**src/rtl/router_xbar_pkg.sv**
```systemverilog
// Shared constants for the router output-port crossbar: port IDs, idle select code,
// default flit width and a ceil-log2 helper used to validate select widths.
package router_xbar_pkg;

  localparam logic [2:0] W_PORT    = 3'd0;
  localparam logic [2:0] S_PORT    = 3'd1;
  localparam logic [2:0] L_PORT    = 3'd2;
  localparam logic [2:0] N_PORT    = 3'd3;
  localparam logic [2:0] E_PORT    = 3'd4;
  localparam logic [2:0] PORT_IDLE = 3'b111;

  localparam int DATA_WIDTH_DEF = 32;

  function automatic int clog2(input int value);
    int r;
    r = 0;
    while ((1 << r) < value) r++;
    return r;
  endfunction

endpackage

```
**src/rtl/xbar_skid_buf.sv**
```systemverilog
// Two-entry in-order flit buffer; entry 0 is the head. Entries at or beyond the
// current count are kept at zero so the head reads 0 whenever the buffer is empty.
module xbar_skid_buf
  import router_xbar_pkg::*;
#(
  parameter int DATA_WIDTH = DATA_WIDTH_DEF
) (
  input  logic                  clk,
  input  logic                  rst,
  input  logic                  push,
  input  logic                  pop,
  input  logic [DATA_WIDTH-1:0] wdata,
  output logic [DATA_WIDTH-1:0] rdata,
  output logic [1:0]            count
);

  logic [DATA_WIDTH-1:0] ent0_q, ent0_d;
  logic [DATA_WIDTH-1:0] ent1_q, ent1_d;
  logic [1:0]            count_q, count_d;
  logic                  do_push, do_pop;

  always_comb begin
    ent0_d  = ent0_q;
    ent1_d  = ent1_q;
    count_d = count_q;
    do_pop  = pop && (count_q != 2'd0);
    do_push = push && (count_q != 2'd2);
    // Pop first so a simultaneous push lands in the slot the pop just freed.
    if (do_pop) begin
      ent0_d  = ent1_q;
      ent1_d  = '0;
      count_d = count_q - 2'd1;
    end
    if (do_push) begin
      if (count_d == 2'd0) ent0_d = wdata;
      else                 ent1_d = wdata;
      count_d = count_d + 2'd1;
    end
  end

  always_ff @(posedge clk) begin
    if (rst) begin
      ent0_q  <= '0;
      ent1_q  <= '0;
      count_q <= 2'd0;
    end else begin
      ent0_q  <= ent0_d;
      ent1_q  <= ent1_d;
      count_q <= count_d;
    end
  end

  assign rdata = ent0_q;
  assign count = count_q;

endmodule

```
**src/rtl/router_xbar_reg.sv**
```systemverilog
// Output-port crossbar: decodes the arbiter select, muxes the winning flit into a
// skid buffer and acks the winner. Optional counters under ROUTER_XBAR_STATS_EN.
module router_xbar_reg
  import router_xbar_pkg::*;
#(
  parameter int NUM_PORTS  = 5,
  parameter int DATA_WIDTH = DATA_WIDTH_DEF,
  parameter int SEL_W      = 3
) (
  input  logic                            clk,
  input  logic                            rst,
  input  logic [SEL_W-1:0]                sel_in,
  input  logic                            sel_valid,
  input  logic [NUM_PORTS*DATA_WIDTH-1:0] data_in,
  output logic [NUM_PORTS-1:0]            in_ack,
  output logic [DATA_WIDTH-1:0]           dataout,
  output logic                            validout,
  input  logic                            ready_in,
  output logic [1:0]                      occupancy
`ifdef ROUTER_XBAR_STATS_EN
  ,
  output logic [15:0]                     flit_cnt,
  output logic [15:0]                     stall_cnt
`endif
);

  // At least one select code must be left over to mean idle.
  if (SEL_W < clog2(NUM_PORTS + 1)) begin : g_sel_w_check
    $error("router_xbar_reg: SEL_W too narrow for NUM_PORTS");
  end

  localparam logic [SEL_W:0] NUM_PORTS_W = (SEL_W + 1)'(NUM_PORTS);

  logic                  hit, push, pop;
  logic [1:0]            count;
  logic [DATA_WIDTH-1:0] mux_data;

  assign hit = sel_valid && ({1'b0, sel_in} < NUM_PORTS_W);
  // Acceptance looks only at the registered count, keeping ready_in off the ack path.
  assign push = hit && !rst && (count != 2'd2);
  assign pop  = validout && ready_in;

  always_comb begin
    mux_data = '0;
    in_ack   = '0;
    for (int p = 0; p < NUM_PORTS; p++) begin
      if (sel_in == SEL_W'(p)) begin
        mux_data  = data_in[p*DATA_WIDTH +: DATA_WIDTH];
        in_ack[p] = push;
      end
    end
  end

  xbar_skid_buf #(
    .DATA_WIDTH (DATA_WIDTH)
  ) u_skid (
    .clk   (clk),
    .rst   (rst),
    .push  (push),
    .pop   (pop),
    .wdata (mux_data),
    .rdata (dataout),
    .count (count)
  );

  assign validout  = (count != 2'd0);
  assign occupancy = count;

`ifdef ROUTER_XBAR_STATS_EN
  logic [15:0] flit_cnt_q, flit_cnt_d;
  logic [15:0] stall_cnt_q, stall_cnt_d;

  always_comb begin
    flit_cnt_d  = flit_cnt_q;
    stall_cnt_d = stall_cnt_q;
    if (pop) flit_cnt_d = flit_cnt_q + 16'd1;
    if (hit && (count == 2'd2) && (stall_cnt_q != 16'hFFFF))
      stall_cnt_d = stall_cnt_q + 16'd1;
  end

  always_ff @(posedge clk) begin
    if (rst) begin
      flit_cnt_q  <= '0;
      stall_cnt_q <= '0;
    end else begin
      flit_cnt_q  <= flit_cnt_d;
      stall_cnt_q <= stall_cnt_d;
    end
  end

  assign flit_cnt  = flit_cnt_q;
  assign stall_cnt = stall_cnt_q;
`endif

endmodule
```
**config.mk**
```make
export PLATFORM = ihp-sg13g2
export DESIGN_NAME = router_xbar_reg
export DESIGN_NICKNAME = d
export VERILOG_FILES = /design/src/rtl/router_xbar_pkg.sv /design/src/rtl/xbar_skid_buf.sv /design/src/rtl/router_xbar_reg.sv
export SDC_FILE = /design/constraint.sdc
export NUM_CORES = 1
export LEC_CHECK = 0
export BUFFER_PORTS_ARGS = -buffer_cell sg13g2_buf_2
export CORE_MARGIN = 25
export CORE_UTILIZATION = 55
export CTS_CLUSTER_DIAMETER = 120
export DETAILED_ROUTE_END_ITERATION = 12
export HOLD_SLACK_MARGIN = 0.05
export PLACE_DENSITY = 0.89
export SLEW_MARGIN = 10
export SYNTH_ARGS = -nofsm -noshare
export SYNTH_HDL_FRONTEND = slang
export SYNTH_SLANG_ARGS = --single-unit
```
**constraint.sdc**
```tcl
create_clock -name clk -period 2.3 [get_ports clk]
set_clock_uncertainty 0.05 [all_clocks]
set_input_delay 0.345 -clock clk [delete_from_list [all_inputs] [get_ports clk]]
set_output_delay 0.345 -clock clk [all_outputs]
set_load 0.05 [all_outputs]
```
==> results of run 1 <==
[area by class of cell]
class / count / area (sq um)
flip-flops and latches: 66 / 3230
inverters: 4 / 21.8
repair buffers: 276 / 2380
multi-input cells: 393 / 4380
clock inverters: 14 / 76.2
clock buffers: 17 / 392
fillers: 632 / 3270
tie cells: 66 / 479
[layout by cell type (no fill, tap or decap), drive strengths merged]
cell type / netlist / final
nand4: 1 / 1
xor2: 1 / 1
tiehi: 1 / 66
a21o: 1 / 1
a221oi: 32 / 32
o21ai: 99 / 99
nor4: 1 / 1
inv: 4 / 18
nand2b: 27 / 27
and3: 1 / 1
buf: 56 / 293
mux2: 65 / 65
nand2: 23 / 23
nor2b: 44 / 44
or2: 1 / 1
nand3b: 18 / 18
nor2: 5 / 5
nor3: 2 / 2
and4: 2 / 2
nand3: 3 / 3
dfrbpq: 66 / 66
a21oi: 67 / 67
[registers in the layout, indices dropped and copies added (netlist names)]
name,cells
u_skid.rdata,32
u_skid.ent1_q,32
u_skid.count,2
[per-layer routing]
layer   vias to the layer above  track usage (%)
Metal2                     2342             27.7
Metal3                      229             18.4
Metal4                        0            0.322
Metal1                     2507                -
Metal5                        -                0
[power groups by stage]
stage	Clock [mW]	Sequential (mW)	Combinational [mW]
6_report	0.884	1.61	0.478
5_1_grt	0.946	1.61	0.513
4_1_cts	0.895	1.61	0.470
3_5_place_dp	0	1.63	0.468
3_3_place_gp	0	1.63	0.455
2_1_floorplan	0	1.68	0.234
[critical path, delay by kind of cell, from the launching register on]
kind,cells,cell delay [ns]
AND/OR/NAND/NOR,3,0.46
buffers and inverters,1,0.20
flip-flops,1,0.28
[metrics by stage]
stage / cells / cell area [sq um]
3_3_place_gp: 805 / 10500
3_5_place_dp: 805 / 10500
5_1_grt: 836 / 11000
6_report: 836 / 11000
2_1_floorplan: 585 / 8710
4_1_cts: 836 / 11000
[worst min-delay path by stage]
stage	depth (start not counted)	to	start	slack, ns
CTS	3	u_skid.ent1_q[18]	data_in[82]	0.22
finish	3	u_skid.ent1_q[18]	data_in[82]	0.22
detailed placement	3	u_skid.ent1_q[28]	u_skid.ent1_q[28]	0.30
global placement	3	u_skid.ent1_q[14]	u_skid.ent1_q[14]	0.29
global route	3	u_skid.rdata[22]	data_in[86]	0.22
floorplan	3	u_skid.ent1_q[0]	u_skid.ent1_q[0]	0.28
[logic make-up (layout without fill, tap and decap cells)]
| kind of cell | after synthesis | after routing | synth area share (%) |
|---|---|---|---|
| buf+inv | 60 | 311 | 7.45 |
| simple gates | 128 | 128 | 14.5 |
| mux | 65 | 65 | 14.3 |
| other cells | 1 | 66 | 0.0881 |
| compound gates | 199 | 199 | 24.2 |
| flops | 66 | 66 | 39.3 |
| xor+xnor | 1 | 1 | 0.176 |
==> flow_summary_export.csv, run 1 <==
group,metric,value,unit
sta,setup_viol,0,
finish,post_route_cells_drive_above_1_share,27.3,%
detailed_routing,post_drt_via_cell_ratio,6.07,
detailed_routing,wl_per_cell,30.6,um
yosys,netlist.top_cell.by_area,"sg13g2_dfrbpq_1",
power_and_ir_drop,sequentialPowerShare,54.2,%
grt,global_route.usage.total,11.3,%
place,dp.final_hpwl,21400,um
yosys,postSynthCellCount,520,
cts,ctsRootBufferMaster,"sg13g2_buf_4",
cts,clk-insertion-delay-late,0.33,ns
cts,cts_hold_buf,0,
finish,area_growth,33.2,%
setup_path,cp-start-kind,"register",
detailed_routing,drt-metal2-wl,12200,um
cts,tritoncts_clock_tree,"done",
sta,report.final.hold_viol_count,0,
detailed_routing,maxUsedRoutingLayer,"Metal4",
power_and_ir_drop,power_frac_clock,29.7,%
yosys,synth_commonest_cells,"99 x sg13g2_o21ai_1, 66 x sg13g2_a21oi_1, 66 x sg13g2_dfrbpq_1",
setup_path,worst_r2r_endpoint,"u_skid.rdata[10]",
place,count_of_buffers_inserted_at_the_top_level_ports,206,
yosys,netlist-cell-type-count,27,
grt,grt_pass1_vias,4988,
setup_path,reg2reg_slack,0.72,ns
detailed_routing,detailroute.wirelength.metal3,12000,um
setup_path,worstSetupEndpointType,"output port",
power_and_ir_drop,p_int,2.35,mW
cts,ctsResizeCount,0,
job,max_cap_violations,0,
detailed_routing,first_pass_iters,5,
power_and_ir_drop,vdd_ir_drop_max,7.65,mV
cts,cts_buffers,17,
min_path,hold_path.class,"input pin to register",
finish,antenna_cells,0,
setup_path,worst_r2r_path_depth,5,
setup_path,criticalPathCategory,"register to output port",
yosys,synthesis.yosys.warnings,1,
power_and_ir_drop,share_comb_of_total_power,16.1,%
grt,grt_max_degree,17,
sta,relative_slew_margins,80.4,%
setup_path,worstPathCellList,"nand2b_1 > nand2_1 > nor4_1 > buf_2",
sta,hold_slack,0.224,ns
floorplanning,num_tap_cells,0,
finish,final_net_count,991,
detailed_routing,drt_drc_violations_left,0,
setup_path,cp.arrival,1.27,ns
sta,clock.fmax,0.599,GHz
grt,grt_overflow_total,0,
outcome,violations,"fanout limit",
sta,final_setup_margin,0.631,ns
yosys,yosysTopAreaCellShare,39.3,%
power_and_ir_drop,power_density,271,nW/um^2
sta,tightest_slew,0.491,ns
floorplanning,die_width,172,um
setup_path,critical_r2r_launch,"u_skid.count[0]",
setup_path,crit_end,"in_ack[0]",
yosys,netlist_area,8230,sq um
setup_path,cpPeakStageDelay,0.28,ns
setup_path,critPathSlowestCell,"sg13g2_dfrbpq_1",
yosys,synth_most_common_cell,"sg13g2_o21ai_1",
setup_path,timing.critical_path.fanout_max,8,
place,gp_congestion,0.644,
detailed_routing,wl,25600,um
setup_path,crit_required,1.90,ns
detailed_routing,route.metal4.wl,1360,um
sta,number_of_max_fanout_violations_in_the_final_report,1,
outcome,status,"complete, but fails checks",
sta,maxSlewViolCount,0,
power_and_ir_drop,p_total,2.97,mW
setup_path,cp-startpoint,"u_skid.count[0]",
power_and_ir_drop,power.net_switching,0.626,mW
cts,maximum_number_of_buffers_from_clock_root_to_sink,2,
floorplanning,die_area,29700,sq um
yosys,synth.yosys.seq_area_share,39.3,%
floorplanning,core-area,14200,sq um
floorplanning,placement_rows,31,
cts,cts_num_sinks,66,
place,preCtsSetupSlack,0.504,ns
sta,setup-tns-final,0,ns
grt,grt_antenna_before_repair,0,
yosys,avgSynthCellArea,15.8,sq um
cts,cts-htree-levels,4,
yosys,synth_top_cells_by_area,"sg13g2_dfrbpq_1 39%, sg13g2_mux2_1 14%, sg13g2_o21ai_1 11%",
floorplanning,floorplan.initialDensity,57.9,%
cts,clk_pin_slew,0.03,ns
sta,final_period_minus_worst_setup_slack,1.67,ns
yosys,ys_ff_latch,66,
detailed_routing,first_iter_violations,366,
power_and_ir_drop,switching_share,21.0,%
finish,utilization,77.0,%
yosys,ys.flop_type,"sg13g2_dfrbpq_1",
floorplanning,dieHeight,172,um
grt,global_route_wire_length_before_repair,36900,um
floorplanning,io_pins,207,
detailed_routing,antenna_violating_nets_post_route,0,
cts,cts_setup_buffers,0,
sta,rsz0062_at_grt,"false",
detailed_routing,detailroute.via_count,5078,
power_and_ir_drop,cellLeakagePower,280,nW
sta,period_share,72.6,%
Note: power is estimated with default switching activity, not from simulation.
==> inputs of run 2 (changes only) <==
--- a/config.mk
+++ b/config.mk
@@ -5,13 +5,14 @@
 export SDC_FILE = /design/constraint.sdc
 export NUM_CORES = 1
 export LEC_CHECK = 0
+export ABC_AREA = 1
 export BUFFER_PORTS_ARGS = -buffer_cell sg13g2_buf_2
 export CORE_MARGIN = 25
-export CORE_UTILIZATION = 55
+export CORE_UTILIZATION = 53
 export CTS_CLUSTER_DIAMETER = 120
 export DETAILED_ROUTE_END_ITERATION = 12
 export HOLD_SLACK_MARGIN = 0.05
-export PLACE_DENSITY = 0.89
+export PLACE_DENSITY = 0.83
 export SLEW_MARGIN = 10
 export SYNTH_ARGS = -nofsm -noshare
 export SYNTH_HDL_FRONTEND = slang
==> constraint.sdc (replaced) <==
create_clock -name clk -period 1.6 [get_ports clk]
set_clock_uncertainty 0.05 [all_clocks]
set_input_delay 0.24 -clock clk [delete_from_list [all_inputs] [get_ports clk]]
set_output_delay 0.24 -clock clk [all_outputs]
set_load 0.05 [all_outputs]
==> flow_summary_export.csv, run 2 <==
group,metric,value,unit
outcome,status,"complete, but fails checks",
outcome,violations,"fanout limit",
yosys,synth_commonest_cells,"277 x sg13g2_nand2_1, 130 x sg13g2_nand3_1, 67 x sg13g2_nor2_1",
cts,ctsRootBufferMaster,"sg13g2_buf_4",
setup_path,critPathSlowestCell,"sg13g2_dfrbpq_1",
finish,antenna_cells,0,
finish,final_net_count,1261,
setup_path,worstPathCellList,"inv_2 > nand2_2 > nand2_2 > buf_1 > nor4_1 > buf_2",
place,gp_congestion,0.593,
sta,final_period_minus_worst_setup_slack,1.45,ns
setup_path,worstSetupEndpointType,"output port",
sta,setup_viol,0,
place,count_of_buffers_inserted_at_the_top_level_ports,206,
yosys,postSynthCellCount,774,
cts,maximum_number_of_buffers_from_clock_root_to_sink,2,
power_and_ir_drop,vdd_ir_drop_max,6.73,mV
floorplanning,die_width,186,um
floorplanning,num_tap_cells,0,
setup_path,cp-startpoint,"u_skid.count[0]",
cts,tritoncts_clock_tree,"done",
yosys,yosysTopAreaCellShare,33.2,%
grt,grt_antenna_before_repair,0,
place,dp.final_hpwl,22400,um
setup_path,cpPeakStageDelay,0.24,ns
cts,cts_num_sinks,66,
floorplanning,die_area,34400,sq um
yosys,synth_most_common_cell,"sg13g2_nand2_1",
finish,utilization,70.1,%
sta,rsz0062_at_grt,"false",
cts,clk_pin_slew,0.03,ns
sta,tightest_slew,0.216,ns
sta,setup-tns-final,0,ns
finish,post_route_cells_drive_above_1_share,29.6,%
finish,commonest_non_fill_non_tap_cell_in_the_layout,"sg13g2_nand2_1",
yosys,synth.yosys.seq_area_share,33.2,%
sta,maxSlewViolCount,0,
yosys,ys_ff_latch,66,
grt,grt_pass1_vias,5861,
yosys,ys.flop_type,"sg13g2_dfrbpq_1",
job,max_cap_violations,0,
place,preCtsSetupSlack,0.0705,ns
sta,period_share,90.6,%
detailed_routing,antenna_violating_nets_post_route,0,
yosys,netlist-cell-type-count,23,
setup_path,cp.arrival,1.16,ns
setup_path,crit_required,1.31,ns
floorplanning,dieHeight,186,um
yosys,synth_top_cells_by_area,"sg13g2_dfrbpq_1 33%, sg13g2_nand2_1 21%, sg13g2_nand3_1 12%",
setup_path,cp.buffers_inverters,3,
finish,layout.filler_cells,979,
yosys,netlist_area,9740,sq um
cts,clk-insertion-delay-late,0.33,ns
power_and_ir_drop,power_density,352,nW/um^2
detailed_routing,post_drt_via_cell_ratio,5.26,
grt,grt_overflow_total,0,
detailed_routing,detailroute.via_count,5815,
detailed_routing,wl,26800,um
detailed_routing,first_iter_violations,349,
sta,report.final.hold_viol_count,0,
setup_path,timing.critical_path.fanout_max,5,
yosys,netlist.top_cell.by_area,"sg13g2_dfrbpq_1",
grt,grt_max_degree,17,
min_path,hold_path.class,"input pin to register",
finish,area_growth,28.4,%
setup_path,criticalPathCategory,"register to output port",
sta,final_setup_margin,0.151,ns
yosys,synthesis.yosys.warnings,1,
setup_path,path_delay_family,"buffers and inverters",
floorplanning,placement_rows,35,
power_and_ir_drop,cellLeakagePower,391,nW
sta,clock.fmax,0.690,GHz
setup_path,critical_path.most_common_cell,"sg13g2_nand2_2",
detailed_routing,drt_drc_violations_left,0,
floorplanning,io_pins,207,
floorplanning,core-area,17800,sq um
sta,relative_slew_margins,91.4,%
grt,global_route_wire_length_before_repair,39900,um
min_path,holdCritStartpoint,"ready_in",
floorplanning,floorplan.initialDensity,54.6,%
yosys,avgSynthCellArea,12.6,sq um
cts,cts_hold_buf,0,
finish,mostFrequentLayoutCells,"277 x sg13g2_nand2_1, 215 x sg13g2_buf_2, 130 x sg13g2_nand3_1",
setup_path,critical_r2r_launch,"u_skid.count[0]",
detailed_routing,first_pass_iters,4,
detailed_routing,wl_per_cell,24.2,um
cts,cts-htree-levels,4,
sta,number_of_max_fanout_violations_in_the_final_report,1,
grt,global_route.usage.total,10.4,%
cts,cts_buffers,17,
setup_path,cp-start-kind,"register",
## run 2: cell count changes in the layout (fill, tap and decap cells not counted), moves of 8 or more
| cell | before | now |
|---|---|---|
| sg13g2_a21oi_1 | 66 | 4 |
| sg13g2_a221oi_1 | 32 | 0 |
| sg13g2_buf_4 | 1 | 10 |
| sg13g2_mux2_1 | 65 | 0 |
| sg13g2_nand2_1 | 23 | 277 |
| sg13g2_nand2_2 | 0 | 15 |
| sg13g2_nand2b_1 | 27 | 64 |
| sg13g2_nand3_1 | 3 | 130 |
| sg13g2_nand3b_1 | 18 | 0 |
| sg13g2_nor2_1 | 4 | 67 |
| sg13g2_nor2b_1 | 44 | 3 |
| sg13g2_nor3_1 | 2 | 10 |
| sg13g2_nor3_2 | 0 | 57 |
| sg13g2_o21ai_1 | 99 | 2 |
## run 2: power breakdown
group          switching (mW)  internal (mW)
registers              0.0223           2.32
logic                   0.464          0.297
clock network           0.511          0.779
## run 2: area by class of cell
type	instances	area (sq um)	share of cell area, %
Timing Repair Buffer	295	2630	21.0
Tie cell	66	479	3.83
Inverter	10	65.3	0.522
Clock inverter	14	76.2	0.609
Clock buffer	17	392	3.13
Sequential cell	66	3230	25.8
Multi-Input combinational cell	638	5640	45.0
## run 2: cells by family (layout without fill, tap and decap cells)
group,count (synthesis),count (layout),share of synthesized area (%)
AOI/OAI and AO/OA,6,6,0.559
buffers and inverters,69,336,8.98
DFF,66,66,33.2
other,1,66,0.0745
and+or+nand+nor,632,632,57.2
## run 2: final timing paths
path                        to  slack (ns)  cells after the start
max                  in_ack[4]        0.15                      6
min            u_skid.count[1]        0.11                      4
max reg2reg  u_skid.ent1_q[12]        0.21                     10
min reg2reg  u_skid.ent1_q[27]        0.31                      4
## run 2: per-layer routing
metal	vias to the layer above	wire length [um]	GRT usage (%)
Metal1	3131	-	-
Metal3	135	11600	15.9
Metal4	5	829	0
Metal5	-	49	0
Metal2	2544	14300	26.7
## run 2: through the flow
stage	instances	instance area (sq um)	hold WS, ns	power (mW)
2_1_floorplan	839	10200	0.283	2.84
3_3_place_gp	1075	12000	0.293	3.11
3_5_place_dp	1075	12000	0.295	3.12
4_1_cts	1106	12500	0.0845	4.41
5_1_grt	1106	12500	0.0995	4.58
6_report	1106	12500	0.107	4.40
## run 2: tightest hold or removal path, stage by stage
cell and delay, ns:
sg13g2_buf_2 0.06, sg13g2_a21oi_1 0.08, sg13g2_a21oi_1 0.05, sg13g2_nor2_1 0.03
## run 2: what timing repair did
action | in CTS | in global routing
setup endpoints to repair | 0 | 1
gates resized for setup | 0 | 2
setup buffers | 0 | 0
==> inputs of run 3 (changes only) <==
--- a/config.mk
+++ b/config.mk
@@ -12,7 +12,7 @@
 export CTS_CLUSTER_DIAMETER = 120
 export DETAILED_ROUTE_END_ITERATION = 12
 export HOLD_SLACK_MARGIN = 0.05
-export PLACE_DENSITY = 0.83
+export PLACE_DENSITY_LB_ADDON = 0.1
 export SLEW_MARGIN = 10
 export SYNTH_ARGS = -nofsm -noshare
 export SYNTH_HDL_FRONTEND = slang
==> flow_summary_export.csv, run 3 (same netlist as run 2, synthesis figures left out) <==
group,metric,value,unit
power_and_ir_drop,power_frac_clock,29.6,%
finish,layout.filler_cells,996,
detailed_routing,first_pass_iters,5,
power_and_ir_drop,share_comb_of_total_power,17.1,%
setup_path,crit_required,1.31,ns
sta,final_setup_margin,0.126,ns
detailed_routing,route.metal4.wl,1260,um
grt,global_route.usage.total,10.4,%
sta,rsz0062_at_grt,"false",
sta,tightest_slew,0.345,ns
sta,report.final.hold_viol_count,0,
detailed_routing,first_iter_violations,340,
sta,period_share,92.1,%
setup_path,cp.arrival,1.18,ns
outcome,status,"complete, but fails checks",
detailed_routing,detailroute.via_count,5762,
finish,mostFrequentLayoutCells,"277 x sg13g2_nand2_1, 216 x sg13g2_buf_2, 130 x sg13g2_nand3_1",
setup_path,worstSetupEndpointType,"output port",
grt,grt_antenna_before_repair,0,
floorplanning,die_area,34400,sq um
place,dp.final_hpwl,22100,um
setup_path,criticalPathCategory,"register to output port",
floorplanning,die_width,186,um
cts,maximum_number_of_buffers_from_clock_root_to_sink,2,
place,preCtsSetupSlack,0.0561,ns
cts,tritoncts_clock_tree,"done",
detailed_routing,wl,26500,um
cts,cts_buffers,17,
grt,global_route_wire_length_before_repair,39900,um
cts,cts-htree-levels,4,
sta,setup_viol,0,
floorplanning,placement_rows,35,
detailed_routing,wl_per_cell,23.8,um
outcome,violations,"fanout limit",
setup_path,worstPathCellList,"inv_2 > nand2_2 > nand2_2 > nor4_1 > buf_2",
power_and_ir_drop,switching_share,22.8,%
sta,number_of_max_fanout_violations_in_the_final_report,1,
power_and_ir_drop,cellLeakagePower,390,nW
sta,final_period_minus_worst_setup_slack,1.47,ns
power_and_ir_drop,vdd_ir_drop_max,5.84,mV
setup_path,timing.critical_path.fanout_max,6,
setup_path,critical_path.most_common_cell,"sg13g2_nand2_2",
power_and_ir_drop,power.net_switching,1.00,mW
place,count_of_buffers_inserted_at_the_top_level_ports,206,
grt,grt_max_degree,17,
cts,cts_setup_buffers,0,
finish,antenna_cells,0,
sta,relative_slew_margins,86.2,%
finish,area_growth,28.1,%
setup_path,cpPeakStageDelay,0.23,ns
detailed_routing,detailroute.wirelength.metal3,11500,um
cts,clk_pin_slew,0.03,ns
finish,utilization,69.9,%
setup_path,cp-start-kind,"register",
power_and_ir_drop,power_density,353,nW/um^2
finish,post_route_cells_drive_above_1_share,28.8,%
detailed_routing,post_drt_via_cell_ratio,5.19,
detailed_routing,antenna_violating_nets_post_route,0,
min_path,hold_path.class,"input pin to register",
floorplanning,dieHeight,186,um
cts,ctsRootBufferMaster,"sg13g2_buf_4",
floorplanning,io_pins,207,
detailed_routing,drt-metal2-wl,13800,um
job,max_cap_violations,0,
finish,commonest_non_fill_non_tap_cell_in_the_layout,"sg13g2_nand2_1",
setup_path,critPathSlowestCell,"sg13g2_dfrbpq_1",
cts,cts_num_sinks,66,
finish,final_net_count,1266,
sta,clock.fmax,0.678,GHz
grt,grt_pass1_vias,5884,
floorplanning,core-area,17800,sq um
place,gp_congestion,0.593,
power_and_ir_drop,p_int,3.40,mW
power_and_ir_drop,p_total,4.40,mW
grt,grt_overflow_total,0,
cts,clk-insertion-delay-late,0.33,ns
floorplanning,floorplan.initialDensity,54.6,%
floorplanning,num_tap_cells,0,
sta,maxSlewViolCount,0,
detailed_routing,drt_drc_violations_left,0,
sta,setup-tns-final,0,ns
power_and_ir_drop,sequentialPowerShare,53.3,%
run 3: changes by cell type in the layout (fill, tap and decap cells not counted):
| cell | before | now |
|---|---|---|
| sg13g2_buf_1 | 69 | 81 |
| sg13g2_buf_4 | 10 | 4 |
| sg13g2_buf_2 | 215 | 216 |
| sg13g2_buf_8 | 18 | 16 |
run 3: path summary, 6_finish.rpt:
kind	from	end	slack, ns	depth (start not counted)
worst max-delay path	u_skid.count[0]	in_ack[4]	0.13	5
worst min-delay path	ready_in	u_skid.count[1]	0.14	4
worst min register to register	u_skid.ent1_q[30]	u_skid.ent1_q[30]	0.31	4
worst max register to register	u_skid.count[0]	u_skid.rdata[7]	0.22	10
run 3: cell type report:
class                      instances  area [sq um]  share of cell area (%)
inverter                          10          65.3                   0.524
multi-input combinational        638          5640                    45.2
tie                               66           479                    3.84
clock inverter                    14          76.2                   0.611
timing repair buffer             300          2590                    20.8
sequential                        66          3230                    25.9
clock buffer                      17           392                    3.14
run 3: through the flow:
| stage | hold WS (ns) | cells | area (sq um) |
|---|---|---|---|
| floorplan | 0.283 | 839 | 10200 |
| global placement | 0.296 | 1080 | 12000 |
| detailed placement | 0.294 | 1080 | 12000 |
| CTS | 0.113 | 1111 | 12500 |
| global route | 0.115 | 1111 | 12500 |
| finish | 0.137 | 1111 | 12500 |
run 3: critical path: cells and delay by family (launching register included):
| kind | cells | cell delay, ns |
|---|---|---|
| simple gates | 3 | 0.36 |
| flops | 1 | 0.23 |
| buf+inv | 2 | 0.27 |
run 3: timing repair:
action                                  in CTS  in global routing
endpoints found under the setup margin       0                  1
gates resized for setup                      0                  1
hold buffers                                 0                  0
run 3: routing by layer:
metal / track usage [%] / share of wire (%) / vias up
Metal4: 0.250 / 4.8 / 0
Metal5: 0 / 0 / -
Metal2: 26.2 / 52 / 2482
Metal3: 16.2 / 43 / 145
Metal1: - / - / 3135
run 3: power by group through the flow:
stage	clock (mW)	combinational [mW]	sequential [mW]
floorplan	0	0.372	2.47
global placement	0	0.739	2.37
detailed placement	0	0.747	2.37
CTS	1.32	0.750	2.35
global route	1.40	0.829	2.35
finish	1.30	0.752	2.35
